## config.mk

```make
export PLATFORM = ihp-sg13g2
export DESIGN_NAME = regfile_sequencer
export DESIGN_NICKNAME = d
export VERILOG_FILES = /design/src/rtl/regfile_sequencer.sv
export SDC_FILE = /design/constraint.sdc
export NUM_CORES = 1
export LEC_CHECK = 0
export CORE_MARGIN = 24
export CORE_UTILIZATION = 60
export DETAILED_ROUTE_END_ITERATION = 8
export DONT_BUFFER_PORTS = 1
export PLACE_DENSITY = 0.9
export SLEW_MARGIN = 20
export SYNTH_ARGS = -nofsm -noshare
export SYNTH_HDL_FRONTEND = slang
export SYNTH_SLANG_ARGS = --single-unit
```

## constraint.sdc

```tcl
create_clock -name CLKb -period 1.1 [get_ports CLKb]
set_input_delay 0.055 -clock CLKb [delete_from_list [all_inputs] [get_ports CLKb]]
set_output_delay 0.055 -clock CLKb [all_outputs]
set_load 0.01 [all_outputs]
```

## src/rtl/regfile_sequencer.sv

```systemverilog
// Instruction sequencer for the 8x10 register file and ALU; all state and outputs update on the falling CLKb edge.
// Optional SWAP opcode (0110) is compiled in with `define REGSEQ_SWAP_EN.
module regfile_sequencer #(
    parameter int OPW = 4,
    parameter int RAW = 3,
    parameter int IW  = 10
) (
    input  logic           CLKb,
    input  logic           RST,
    input  logic           EXECUTE,
    input  logic [IW-1:0]  INSTR,
    output logic           ENW,
    output logic [RAW-1:0] WRA,
    output logic           ENR0,
    output logic [RAW-1:0] RDA0,
    output logic           ENR1,
    output logic [RAW-1:0] RDA1,
    output logic [2:0]     ALU_OP,
    output logic           ALU_LDG,
    output logic [1:0]     DSEL,
    output logic           BUSY,
    output logic           DONE,
    output logic           ERR,
    output logic [2:0]     STATE_DBG
);

    localparam logic [OPW-1:0] OP_LOAD = OPW'(0);
    localparam logic [OPW-1:0] OP_MOV  = OPW'(1);
    localparam logic [OPW-1:0] OP_ADD  = OPW'(2);
    localparam logic [OPW-1:0] OP_SUB  = OPW'(3);
    localparam logic [OPW-1:0] OP_XOR  = OPW'(4);
    localparam logic [OPW-1:0] OP_NOT  = OPW'(5);
    localparam logic [OPW-1:0] OP_SWAP = OPW'(6);

    typedef enum logic [2:0] {
        S_IDLE,
        S_DECODE,
        S_RD,
        S_EX,
        S_WB,
        S_WB2,
        S_DONE
    } state_t;

    typedef struct packed {
        logic           busy;
        logic           done;
        logic           err;
        logic           enw;
        logic [RAW-1:0] wra;
        logic           enr0;
        logic [RAW-1:0] rda0;
        logic           enr1;
        logic [RAW-1:0] rda1;
        logic [2:0]     alu_op;
        logic           ldg;
        logic [1:0]     dsel;
    } outs_t;

    state_t         state_q, state_d;
    logic [IW-1:0]  ir_q, ir_d;
    outs_t          out_q;

    function automatic logic op_legal(input logic [OPW-1:0] op);
`ifdef REGSEQ_SWAP_EN
        return op <= OP_SWAP;
`else
        return op <= OP_NOT;
`endif
    endfunction

    // Moore decode; evaluated on the next state so the outputs leave the flops already settled.
    function automatic outs_t decode(input state_t s, input logic [IW-1:0] ir);
        outs_t          o;
        logic [OPW-1:0] op;
        logic [RAW-1:0] rx;
        logic [RAW-1:0] ry;
        logic           reads;
        logic           dual;
        o     = '0;
        op    = ir[IW-1 -: OPW];
        rx    = ir[2*RAW-1 -: RAW];
        ry    = ir[RAW-1:0];
        reads = ((s == S_RD) || (s == S_EX) || (s == S_WB)) && (op != OP_LOAD);
        dual  = (op == OP_ADD) || (op == OP_SUB) || (op == OP_XOR) || (op == OP_SWAP);
        o.busy = (s != S_IDLE);
        if (reads) begin
            o.enr0 = 1'b1;
            o.rda0 = (op == OP_MOV) ? ry : rx;
            o.enr1 = dual;
            o.rda1 = dual ? ry : '0;
        end
        if (s == S_EX) begin
            o.ldg = 1'b1;
            case (op)
                OP_ADD:  o.alu_op = 3'b000;
                OP_SUB:  o.alu_op = 3'b001;
                OP_XOR:  o.alu_op = 3'b010;
                OP_NOT:  o.alu_op = 3'b011;
                OP_SWAP: o.alu_op = 3'b100;
                default: o.alu_op = 3'b000;
            endcase
        end
        if (s == S_WB) begin
            o.enw = 1'b1;
            o.wra = rx;
            case (op)
                OP_LOAD: o.dsel = 2'b00;
                OP_MOV:  o.dsel = 2'b01;
                OP_SWAP: o.dsel = 2'b11;
                default: o.dsel = 2'b10;
            endcase
        end
`ifdef REGSEQ_SWAP_EN
        // Second write of SWAP: old Rx (held in G) into Ry.
        if (s == S_WB2) begin
            o.enw  = 1'b1;
            o.wra  = ry;
            o.dsel = 2'b10;
        end
`endif
        if (s == S_DONE) begin
            o.done = 1'b1;
            o.err  = ~op_legal(op);
        end
        return o;
    endfunction

    always_comb begin
        state_d = state_q;
        ir_d    = ir_q;
        case (state_q)
            S_IDLE: begin
                if (EXECUTE) begin
                    ir_d    = INSTR;
                    state_d = S_DECODE;
                end
            end
            S_DECODE: begin
                if (!op_legal(ir_q[IW-1 -: OPW])) begin
                    state_d = S_DONE;
                end else if (ir_q[IW-1 -: OPW] == OP_LOAD) begin
                    state_d = S_WB;
                end else begin
                    state_d = S_RD;
                end
            end
            S_RD:   state_d = (ir_q[IW-1 -: OPW] == OP_MOV) ? S_WB : S_EX;
            S_EX:   state_d = S_WB;
`ifdef REGSEQ_SWAP_EN
            S_WB:   state_d = (ir_q[IW-1 -: OPW] == OP_SWAP) ? S_WB2 : S_DONE;
            S_WB2:  state_d = S_DONE;
`else
            S_WB:   state_d = S_DONE;
`endif
            S_DONE: state_d = S_IDLE;
            default: state_d = S_IDLE;
        endcase
    end

    always_ff @(negedge CLKb or posedge RST) begin
        if (RST) begin
            state_q <= S_IDLE;
            ir_q    <= '0;
            out_q   <= '0;
        end else begin
            state_q <= state_d;
            ir_q    <= ir_d;
            out_q   <= decode(state_d, ir_d);
        end
    end

    assign ENW       = out_q.enw;
    assign WRA       = out_q.wra;
    assign ENR0      = out_q.enr0;
    assign RDA0      = out_q.rda0;
    assign ENR1      = out_q.enr1;
    assign RDA1      = out_q.rda1;
    assign ALU_OP    = out_q.alu_op;
    assign ALU_LDG   = out_q.ldg;
    assign DSEL      = out_q.dsel;
    assign BUSY      = out_q.busy;
    assign DONE      = out_q.done;
    assign ERR       = out_q.err;
    assign STATE_DBG = state_q;

endmodule

```

==> impl_results.md, run 1 <==
- Initial Util: 65.0%
- Max-cap violations: 0
- Total track usage: under 10%
- Synthesized area: 0.00286 sq mm
- Peak VDD IR: between 0.01 and 0.015 V
- RSZ-0062 raised after global routing: yes
- Delay-heaviest family, CP: flip-flops
- Full die area: 0.0137 sq mm
- Hold WC Path Type: register to register
- Pwr/cell area: approximately 1400 mW/mm^2
- CP max stage delay: between 150 and 200 ps
- Fin cells: 219
- Htree depth: 3
- Layout area overhead: 19.4%
- Vias per cell: 6.37
- Comb pwr share: 29.7%
- Max stage delay cell, worst path: dfrbpq_2
- Post-route ant nets: 0
- Final slew viol count: 0
- Final Setup Violations: 3
- Startpoint types: register
- Pin count of the biggest net entering global routing: 9
- Die width: between 100 and 150 um
- Vias in the first global route: 1,298
- Sw power: 1.47 mW
- WL final: roughly 6100 um
- WP data arrival: 1080 ps
- Crit Path Class: register to output pin
- Mapped Avg Cell Area: around 21 sq um
- DP Worst Slack: -227 ps
- Sink Count: 34
- Max-fanout violation count: 0
- #FFs+latches synth: 34
- Leak: 86.2 nW
- Post-synth cell types: 30
- Well tap count: 0
- Crit Path Max Fanout: 2
- Crit. End Element: output pin
- Worst-Margin Slew: 181 ps
- Number of buffers created by CTS: 9
- CP startpoint: STATE_DBG[0]$_DFF_NP0_
- Gate Count Post-Synth: ~140
- Num rows: 17
- Clk pwr share: 15.5%
- Global-route wire length before repair: 8780 um
- Clock slew at reported path FFs: 30 ps
- Worst skew pair latency: 270 ps
- Hpwl dp: ~4000 um
- Placed cell count: 161
- Initial DRC count: roughly 200
- PortBufs: 0
- Slew margin rel.: 92.8%
- WP data required: 1040 ps
- Share of cells above drive strength 1: 22.8%
- Core Region: 0.00441 sq mm
- Status: finished with violations
- Die Y: 117 um
- Worst path cell trace: buf_8
- Initial antenna violation count: 0
- Internal reg-to-reg setup slack: around 10 ps
- Syn nets: 150
- Pre-antenna DRT Iters: 4
- Final hold vios: 0
- Switching Share: 30.5%
- Post-route DRC: 0
- Post-route setup slack: -30.2 ps
- Total number of vias: 1,395
- Setup Skew: between 20 and 30 ps
- GP Congestion: about 0.53
- Ant. Diodes: 0
- Routed len/inst: 27.8 um
- Top Ports: 37
- Crit path buf inv count: 1
- Warnings from Yosys: 1
- Worst r2r src: STATE_DBG[1]$_DFF_NP0_
- Remaining global-route overflow: 0
- Internal power: ~3.4 mW
- Post-synthesis sequential area ratio: 58.1%
- Synth Flop Type: dfrbpq_1
- Nets: 228
- Failing checks: setup timing
- Clock Path Buffers: 2
- CTS tree: done
- Pwr Total: about 4.8 mW
- Sequential Power Share: 54.8%
- Min-Delay Startpoint: ir_q[3]$_DFF_NP0_
- CTS Root Cell: buf_2
- Setup TNS: -67.5 ps
## flip-flops by register name (all words and copies together) (netlist names)
signal,count
STATE_DBG,3
WRA,3
ERR,1
ir_q,10
ENR0,1
ENW,1
DONE,1
ALU_OP,3
ENR1,1
BUSY,1
RDA1,3
RDA0,3
ALU_LDG,1
DSEL,2
## cell usage in the layout, fill, tap and decap left out, drive strengths merged
cell    synthesis  layout
a21o            1       1
a21oi          10      10
a22oi           2       2
and2            9       9
and3            4       4
buf             5      48
dfrbpq         34      34
inv             4      43
mux2           13      13
nand2           6       6
nand2b         13      13
nand3           6       6
nand3b          1       1
nand4           1       1
nor2            5       5
nor2b           4       4
nor3            5       5
nor4            4       4
o21ai           6       6
or2             2       2
or3             1       1
or4             1       1
## power groups by stage
stage / logic, mW / clock network (mW) / registers, mW
6_report: 1.44 / 0.748 / 2.65
2_1_floorplan: 1.04 / 0.136 / 2.54
3_5_place_dp: 1.17 / 0.136 / 2.64
3_3_place_gp: 1.12 / 0.136 / 2.62
5_1_grt: 1.56 / 0.905 / 2.70
4_1_cts: 1.28 / 0.754 / 2.62
## stage by stage
stage / cell area [sq um] / util, % / hold slack [ps]
6_report: 3420 / 77.5 / 324
5_1_grt: 3420 / 77.5 / 357
4_1_cts: 3300 / 74.8 / 319
3_5_place_dp: 2950 / 67.0 / 299
3_3_place_gp: 2950 / 67.0 / 297
2_1_floorplan: 2870 / - / 276
## cell families (layout without fill, tap and decap cells)
logic type | after synthesis | after routing | synth area share (%)
DFF | 34 | 34 | 58.1
AOI/OAI and AO/OA | 19 | 19 | 6.27
muxes | 13 | 13 | 8.30
and+or+nand+nor | 62 | 62 | 21.2
buffers and inverters | 9 | 91 | 6.08
## worst paths after layout
kind | end | cells past startpoint
worst max-delay path | STATE_DBG[0] | 1
worst min-delay path | RDA0[0]$_DFF_NP0_ | 2
worst max register to register | ALU_OP[2]$_DFF_NP0_ | 6
worst min register to register | RDA0[0]$_DFF_NP0_ | 2
max in group asynchronous | STATE_DBG[2]$_DFF_NP0_ | 2
min in group asynchronous | ALU_OP[1]$_DFF_NP0_ | 1
## cell type report
class                      instances  area, sq um
sequential                        34         1700
clock inverter                    40          218
timing repair buffer              39          356
multi-input combinational         94         1040
clock buffer                       9         81.6
fill                             170          991
inverter                           3         18.1
## Yosys cell counts (2+ instances only)
cell / number / area share, %
a21oi_1: 10 / 3.2
nand2_1: 5 / 1.3
a22oi_1: 2 / 0.76
nand2b_1: 13 / 4.1
and3_1: 4 / 1.8
and2_1: 9 / 2.8
nor3_1: 4 / 1.3
nor4_1: 3 / 1.1
nand3_1: 6 / 1.9
inv_1: 4 / 0.76
nor2_1: 4 / 1.0
buf_8: 2 / 1.6
or2_1: 2 / 0.63
nor2b_1: 3 / 0.95
buf_16: 2 / 3.2
mux2_1: 12 / 7.6
o21ai_1: 6 / 1.9
dfrbpq_1: 34 / 58
## per-layer routing
layer | vias to the layer above | GRT usage [%] | wire, um
Metal5 | - | 0 | 26
Metal3 | 101 | 8.50 | 2340
Metal2 | 625 | 15.3 | 3130
Metal4 | 7 | 0.440 | 606
Metal1 | 662 | - | -
## timing repair
action / 4_1_cts / 5_1_grt
gates cloned: 0 / 0
pin swaps: 0 / 6
setup endpoints to repair: 3 / 38
hold buffers: 0 / 0
setup buffers: 2 / 8
gates resized for setup: 7 / 22
Power figures use the tool's default switching activity.
==> run 2: changes to the inputs <==
CORE_UTILIZATION = 54   (was 60)
PLACE_DENSITY = 0.86   (was 0.9)
clock period = 0.95 ns   (was 1.1 ns; I/O delays follow)
==> impl_results.md, run 2 (synthesis gave the netlist of run 1 again) <==
- Status: finished with violations
- Failing checks: setup timing
- WP data required: 900 ps (-140 ps)
- Vias in the first global route: 1,462 (+13%)
- Max-cap violations: 0 (unchanged)
- Core Region: 0.00493 sq mm (+12%)
- Total number of vias: 1,590 (+14%)
- Final hold vios: 0 (unchanged)
- Worst-Margin Slew: 210 ps (+29.1 ps)
- Setup Skew: 38.5 ps (+12.0 ps)
- Nets: 241 (+5.7%)
- Initial antenna violation count: 0 (unchanged)
- Leak: 104 nW (+20%)
- WL final: 8080 um (+32%)
- Largest reg by FF count: ir_q
- Worst path cell trace: buf_8
- RSZ-0062 raised after global routing: yes
- CTS tree: done
- PortBufs: 0 (unchanged)
- Final Setup Violations: 24 (+21)
- Hpwl dp: 4310 um (+7.8%)
- Share of cells above drive strength 1: 38.8% (+16 points)
- Initial Util: 58.1% (-6.9 points)
- Die Y: 121 um (+3.2%)
- Sink Count: 34 (unchanged)
- Post-layout util: 78.5% (+0.94 points)
- Vias per cell: 6.85 (+7.6%)
- Max stage delay cell, worst path: dfrbpq_2
- Full die area: 0.0146 sq mm (+6.5%)
- Htree depth: 3 (unchanged)
- GP Congestion: 0.462 (-13%)
- Peak VDD IR: 0.0308 V (+190%)
- Most frequent cells in the layout: inv_1, dfrbpq_2, buf_1
- Flip-flop count of the largest register after layout: 10 (unchanged)
- WP data arrival: 1010 ps (-70 ps)
- Area after DPL: 0.00310 sq mm (+4.8%)
- Routed len/inst: 34.8 um (+25%)
- Post-route setup slack: -108 ps (-77.3 ps)
- Post-route ant nets: 0 (unchanged)
- Pwr/cell area: 1690 mW/mm^2 (+20%)
- Number of buffers created by CTS: 9 (unchanged)
- CP max stage delay: 210 ps (+20 ps)
- Max-fanout violation count: 0 (unchanged)
- Ant. Diodes: 0 (unchanged)
- Total track usage: 7.08% (+1.2 points)
- Crit Path Max Fanout: 6 (+4)
- Clock slew at reported path FFs: 40 ps (about the same)
- Pre-antenna DRT Iters: 5 (+1)
- Global-route wire length before repair: 11,000 um (+25%)
- Hold Buf Count CTS: 0 (unchanged)
- Die width: 121 um (+3.2%)
- Crit path buf inv count: 1 (unchanged)
- Most common cell after layout, fill and taps aside: inv_1
- Crit. End Element: output pin
- Worst skew pair latency: 250 ps (-20 ps)
- Pin count of the biggest net entering global routing: 9 (unchanged)
- Post-route DRC: 0 (unchanged)
- Startpoint types: register
- Crit Path Class: register to output pin
- Final slew viol count: 0 (unchanged)
- Delay-heaviest family, CP: flip-flops
- Clock Path Buffers: 2 (unchanged)
- CTS Root Cell: buf_4
- Remaining global-route overflow: 0 (unchanged)
- Layout area overhead: 35.1%
- Num rows: 18 (+1)
- Slew margin rel.: 91.6% (-1.2 points)
- Fill cells: 168 (-1.2%)
- Well tap count: 0 (unchanged)
- Initial DRC count: 209 (+3.5%)
- Top Ports: 37 (unchanged)
- Hold WC Path Type: register to register
- Cell area after layout: 0.00387 sq mm (+13%)
==> run 2: cell types whose count changed in the layout (fill, tap and decap cells not counted), moves of 5 or more <==
| cell | before | now |
|---|---|---|
| buf_4 | 2 | 11 |
| buf_8 | 3 | 13 |
| dfrbpq_2 | 21 | 27 |
| buf_1 | 29 | 24 |
| dfrbpq_1 | 13 | 7 |
==> run 2: final cells by class <==
cell class,count,area [sq um],share of cell area (%)
sequential,34,1710,44.3
multi-input combinational,94,1120,29.0
timing repair buffer,52,664,17.2
clock inverter,40,218,5.63
clock buffer,9,131,3.38
inverter,3,21.8,0.563
==> run 2: power breakdown <==
part,total [mW],internal (mW),switching [mW]
Clock,1.13,0.480,0.645
Sequential,3.06,2.76,0.299
Combinational,2.37,1.21,1.16
==> run 2: metrics by stage <==
stage / hold WS (ps) / setup WS (ps) / total power, mW / instances / setup TNS, ps
after global placement: 295 / -250 / 4.61 / 167 / -4420
after CTS: 309 / -75.0 / 5.98 / 222 / -582
final: 329 / -108 / 6.55 / 232 / -1230
after floorplan: 276 / -301 / 4.31 / 137 / -4370
after detailed placement: 296 / -271 / 4.70 / 167 / -4820
after global routing: 336 / -147 / 6.88 / 232 / -2280
==> run 2: metal layers <==
metal | wire [um] | part of all wire [%] | GRT usage [%]
Metal5 | 4 | 0.050 | 0
Metal4 | 992 | 12 | 1.08
Metal3 | 2820 | 35 | 8.82
Metal2 | 4270 | 53 | 19.9
==> run 2: repair_timing <==
action / CTS / global route
pin swaps: 12 / 17
resized for setup: 36 / 36
setup buffers: 8 / 11
setup endpoints to repair: 29 / 52
==> run 2: worst paths after layout <==
kind	start	to	slack (ps)	cells past startpoint
setup / recovery	STATE_DBG[1]$_DFF_NP0_	STATE_DBG[1]	-110	1
min in group asynchronous	RST	ir_q[7]$_DFF_NP0_	460	1
hold / removal	ir_q[3]$_DFF_NP0_	RDA0[0]$_DFF_NP0_	330	2
hold reg to reg	ir_q[3]$_DFF_NP0_	RDA0[0]$_DFF_NP0_	330	2
setup reg to reg	ir_q[8]$_DFF_NP0_	DSEL[1]$_DFF_NP0_	-90	5
max in group asynchronous	RST	RDA1[0]$_DFF_NP0_	300	3
==> run 2: worst register-to-register path, stage delays in order (launching register included) <==
cell and delay [ps]:
dfrbpq_2 200, nor4_2 220, nor2_2 80, o21ai_1 140
buf_4 160, and3_1 130
==> run 3: changes to the inputs <==
SKIP_CTS_REPAIR_TIMING = 1   (was default)
==> impl_results.md, run 3 (synthesis gave the netlist of run 1 again) <==
- Status: finished with violations
- Failing checks: setup timing
- Area after DPL: 0.00310 sq mm (unchanged)
- Total track usage: 6.44% (-0.65 points)
- Initial Util: 58.1% (unchanged)
- Final slew viol count: 0 (unchanged)
- Full die area: 0.0146 sq mm (unchanged)
- Min-Delay Startpoint: ir_q[5]$_DFF_NP0_
- Vias per cell: 6.62 (-3.4%)
- Nets: 234 (-2.9%)
- RSZ-0062 raised after global routing: yes
- Worst-Margin Slew: 252 ps (+42.7 ps)
- Fin cells: 225 (-3.0%)
- Total number of vias: 1,490 (-6.3%)
- Ant. Diodes: 0 (unchanged)
- Initial antenna violation count: 0 (unchanged)
- Number of buffers created by CTS: 9 (unchanged)
- Cell area after layout: 0.00369 sq mm (-4.5%)
- WP data arrival: 1000 ps (about the same)
- Final worst-path cycle share: 110%
- Final hold vios: 0 (unchanged)
- Pwr/cell area: 1670 mW/mm^2 (-1.3%)
- Max-cap violations: 0 (unchanged)
- Crit Path Class: register to output pin
- Startpoint types: register
- Core Region: 0.00493 sq mm (unchanged)
- Peak Freq: 956 MHz
- Leak: 109 nW (+4.6%)
- Flip-flop count of the largest register after layout: 10 (unchanged)
- Largest reg by FF count: ir_q
- Placed cell count: 167 (unchanged)
- Crit Path Max Fanout: 6 (unchanged)
- Sink Count: 34 (unchanged)
- WP data required: 900 ps (about the same)
- CTS tree: done
- Hold WS: 303 ps (-26.1 ps)
- Delay-heaviest family, CP: flip-flops
- CTS Root Cell: buf_4
- Post-route ant nets: 0 (unchanged)
- Pre-antenna DRT Iters: 4 (-1)
- Remaining global-route overflow: 0 (unchanged)
- Slew margin rel.: 89.9% (-1.7 points)
- WL final: 7330 um (-9.2%)
- Setup Skew: 28.3 ps (-10.3 ps)
- Most common cell after layout, fill and taps aside: inv_1
- Final Setup Violations: 20 (-17%)
- Setup TNS: -961 ps (+267 ps)
- PortBufs: 0 (unchanged)
- Clock slew at reported path FFs: 30 ps (about the same)
- Internal reg-to-reg setup slack: -100 ps (about the same)
- Die Y: 121 um (unchanged)
- Crit. End Element: output pin
- Worst r2r src: ir_q[6]$_DFF_NP0_
- Max stage delay cell, worst path: dfrbpq_2
- CP startpoint: STATE_DBG[1]$_DFF_NP0_
- Initial DRC count: 162 (-22%)
- CP max stage delay: 210 ps (about the same)
- Clock Path Buffers: 2 (unchanged)
- Post-route DRC: 0 (unchanged)
- Well tap count: 0 (unchanged)
- Global-route wire length before repair: 9890 um (-10%)
- Most frequent cells in the layout: inv_1, dfrbpq_2, buf_1
- Routed len/inst: 32.6 um (-6.4%)
- Max-fanout violation count: 0 (unchanged)
- Crit path buf inv count: 1 (unchanged)
- Share of cells above drive strength 1: 33.3% (-5.5 points)
- Num rows: 18 (unchanged)
- Minimum clock period: 1050 ps
- Htree depth: 3 (unchanged)
- Pwr Total: 6.17 mW (-5.8%)
- Vias in the first global route: 1,369 (-6.4%)
- Top Ports: 37 (unchanged)
- Die width: 121 um (unchanged)
- Peak VDD IR: 0.0177 V (-42%)
- Worst skew pair latency: 240 ps (about the same)
- Worst path cell trace: buf_8
- Post-route setup slack: -96.5 ps (+11.0 ps)
- Hold WC Path Type: register to register
- Layout area overhead: 28.9%
- Pin count of the biggest net entering global routing: 9 (unchanged)
- GP Congestion: 0.462 (unchanged)
- Hpwl dp: 4310 um (unchanged)
run 3: worst min-delay path, cell delays in order (launching register included):
cell and delay [ps]:
dfrbpq_1 180, nand2b_1 50, a21oi_1 50
run 3: final timing paths:
path | depth (start not counted) | end
setup / recovery | 1 | STATE_DBG[1]
hold / removal | 2 | RDA0[2]$_DFF_NP0_
setup reg to reg | 5 | ERR$_DFF_NP0_
hold reg to reg | 2 | RDA0[2]$_DFF_NP0_
max in group asynchronous | 3 | STATE_DBG[0]$_DFF_NP0_
min in group asynchronous | 1 | ir_q[7]$_DFF_NP0_
run 3: final cells by class:
cell class	count	area [sq um]
Clock inverter	40	218
Clock buffer	9	131
Timing Repair Buffer	45	519
Sequential cell	34	1710
Fill cell	192	1240
Inverter	3	21.8
Multi-Input combinational cell	94	1090
run 3: routing by layer:
metal | vias to the layer above | GRT usage, % | wire, um | part of all wire [%]
Metal1 | 675 | - | - | -
Metal2 | 686 | 18.5 | 3930 | 54
Metal3 | 126 | 8.27 | 2560 | 35
Metal4 | 3 | 0.229 | 818 | 11
Metal5 | - | 0 | 15 | 0.20
run 3: through the flow:
step	setup slack [ps]	utilization [%]
6_report	-96.5	74.9
5_1_grt	-177	74.9
4_1_cts	-189	69.7
3_5_place_dp	-271	62.8
3_3_place_gp	-250	62.8
2_1_floorplan	-301	-
run 3: where the power goes:
group / switching, mW / internal (mW) / total, mW
clock network: 0.640 / 0.480 / 1.12
registers: 0.308 / 2.76 / 3.07
logic: 1.01 / 0.969 / 1.98
total: 1.96 / 4.21 / 6.17
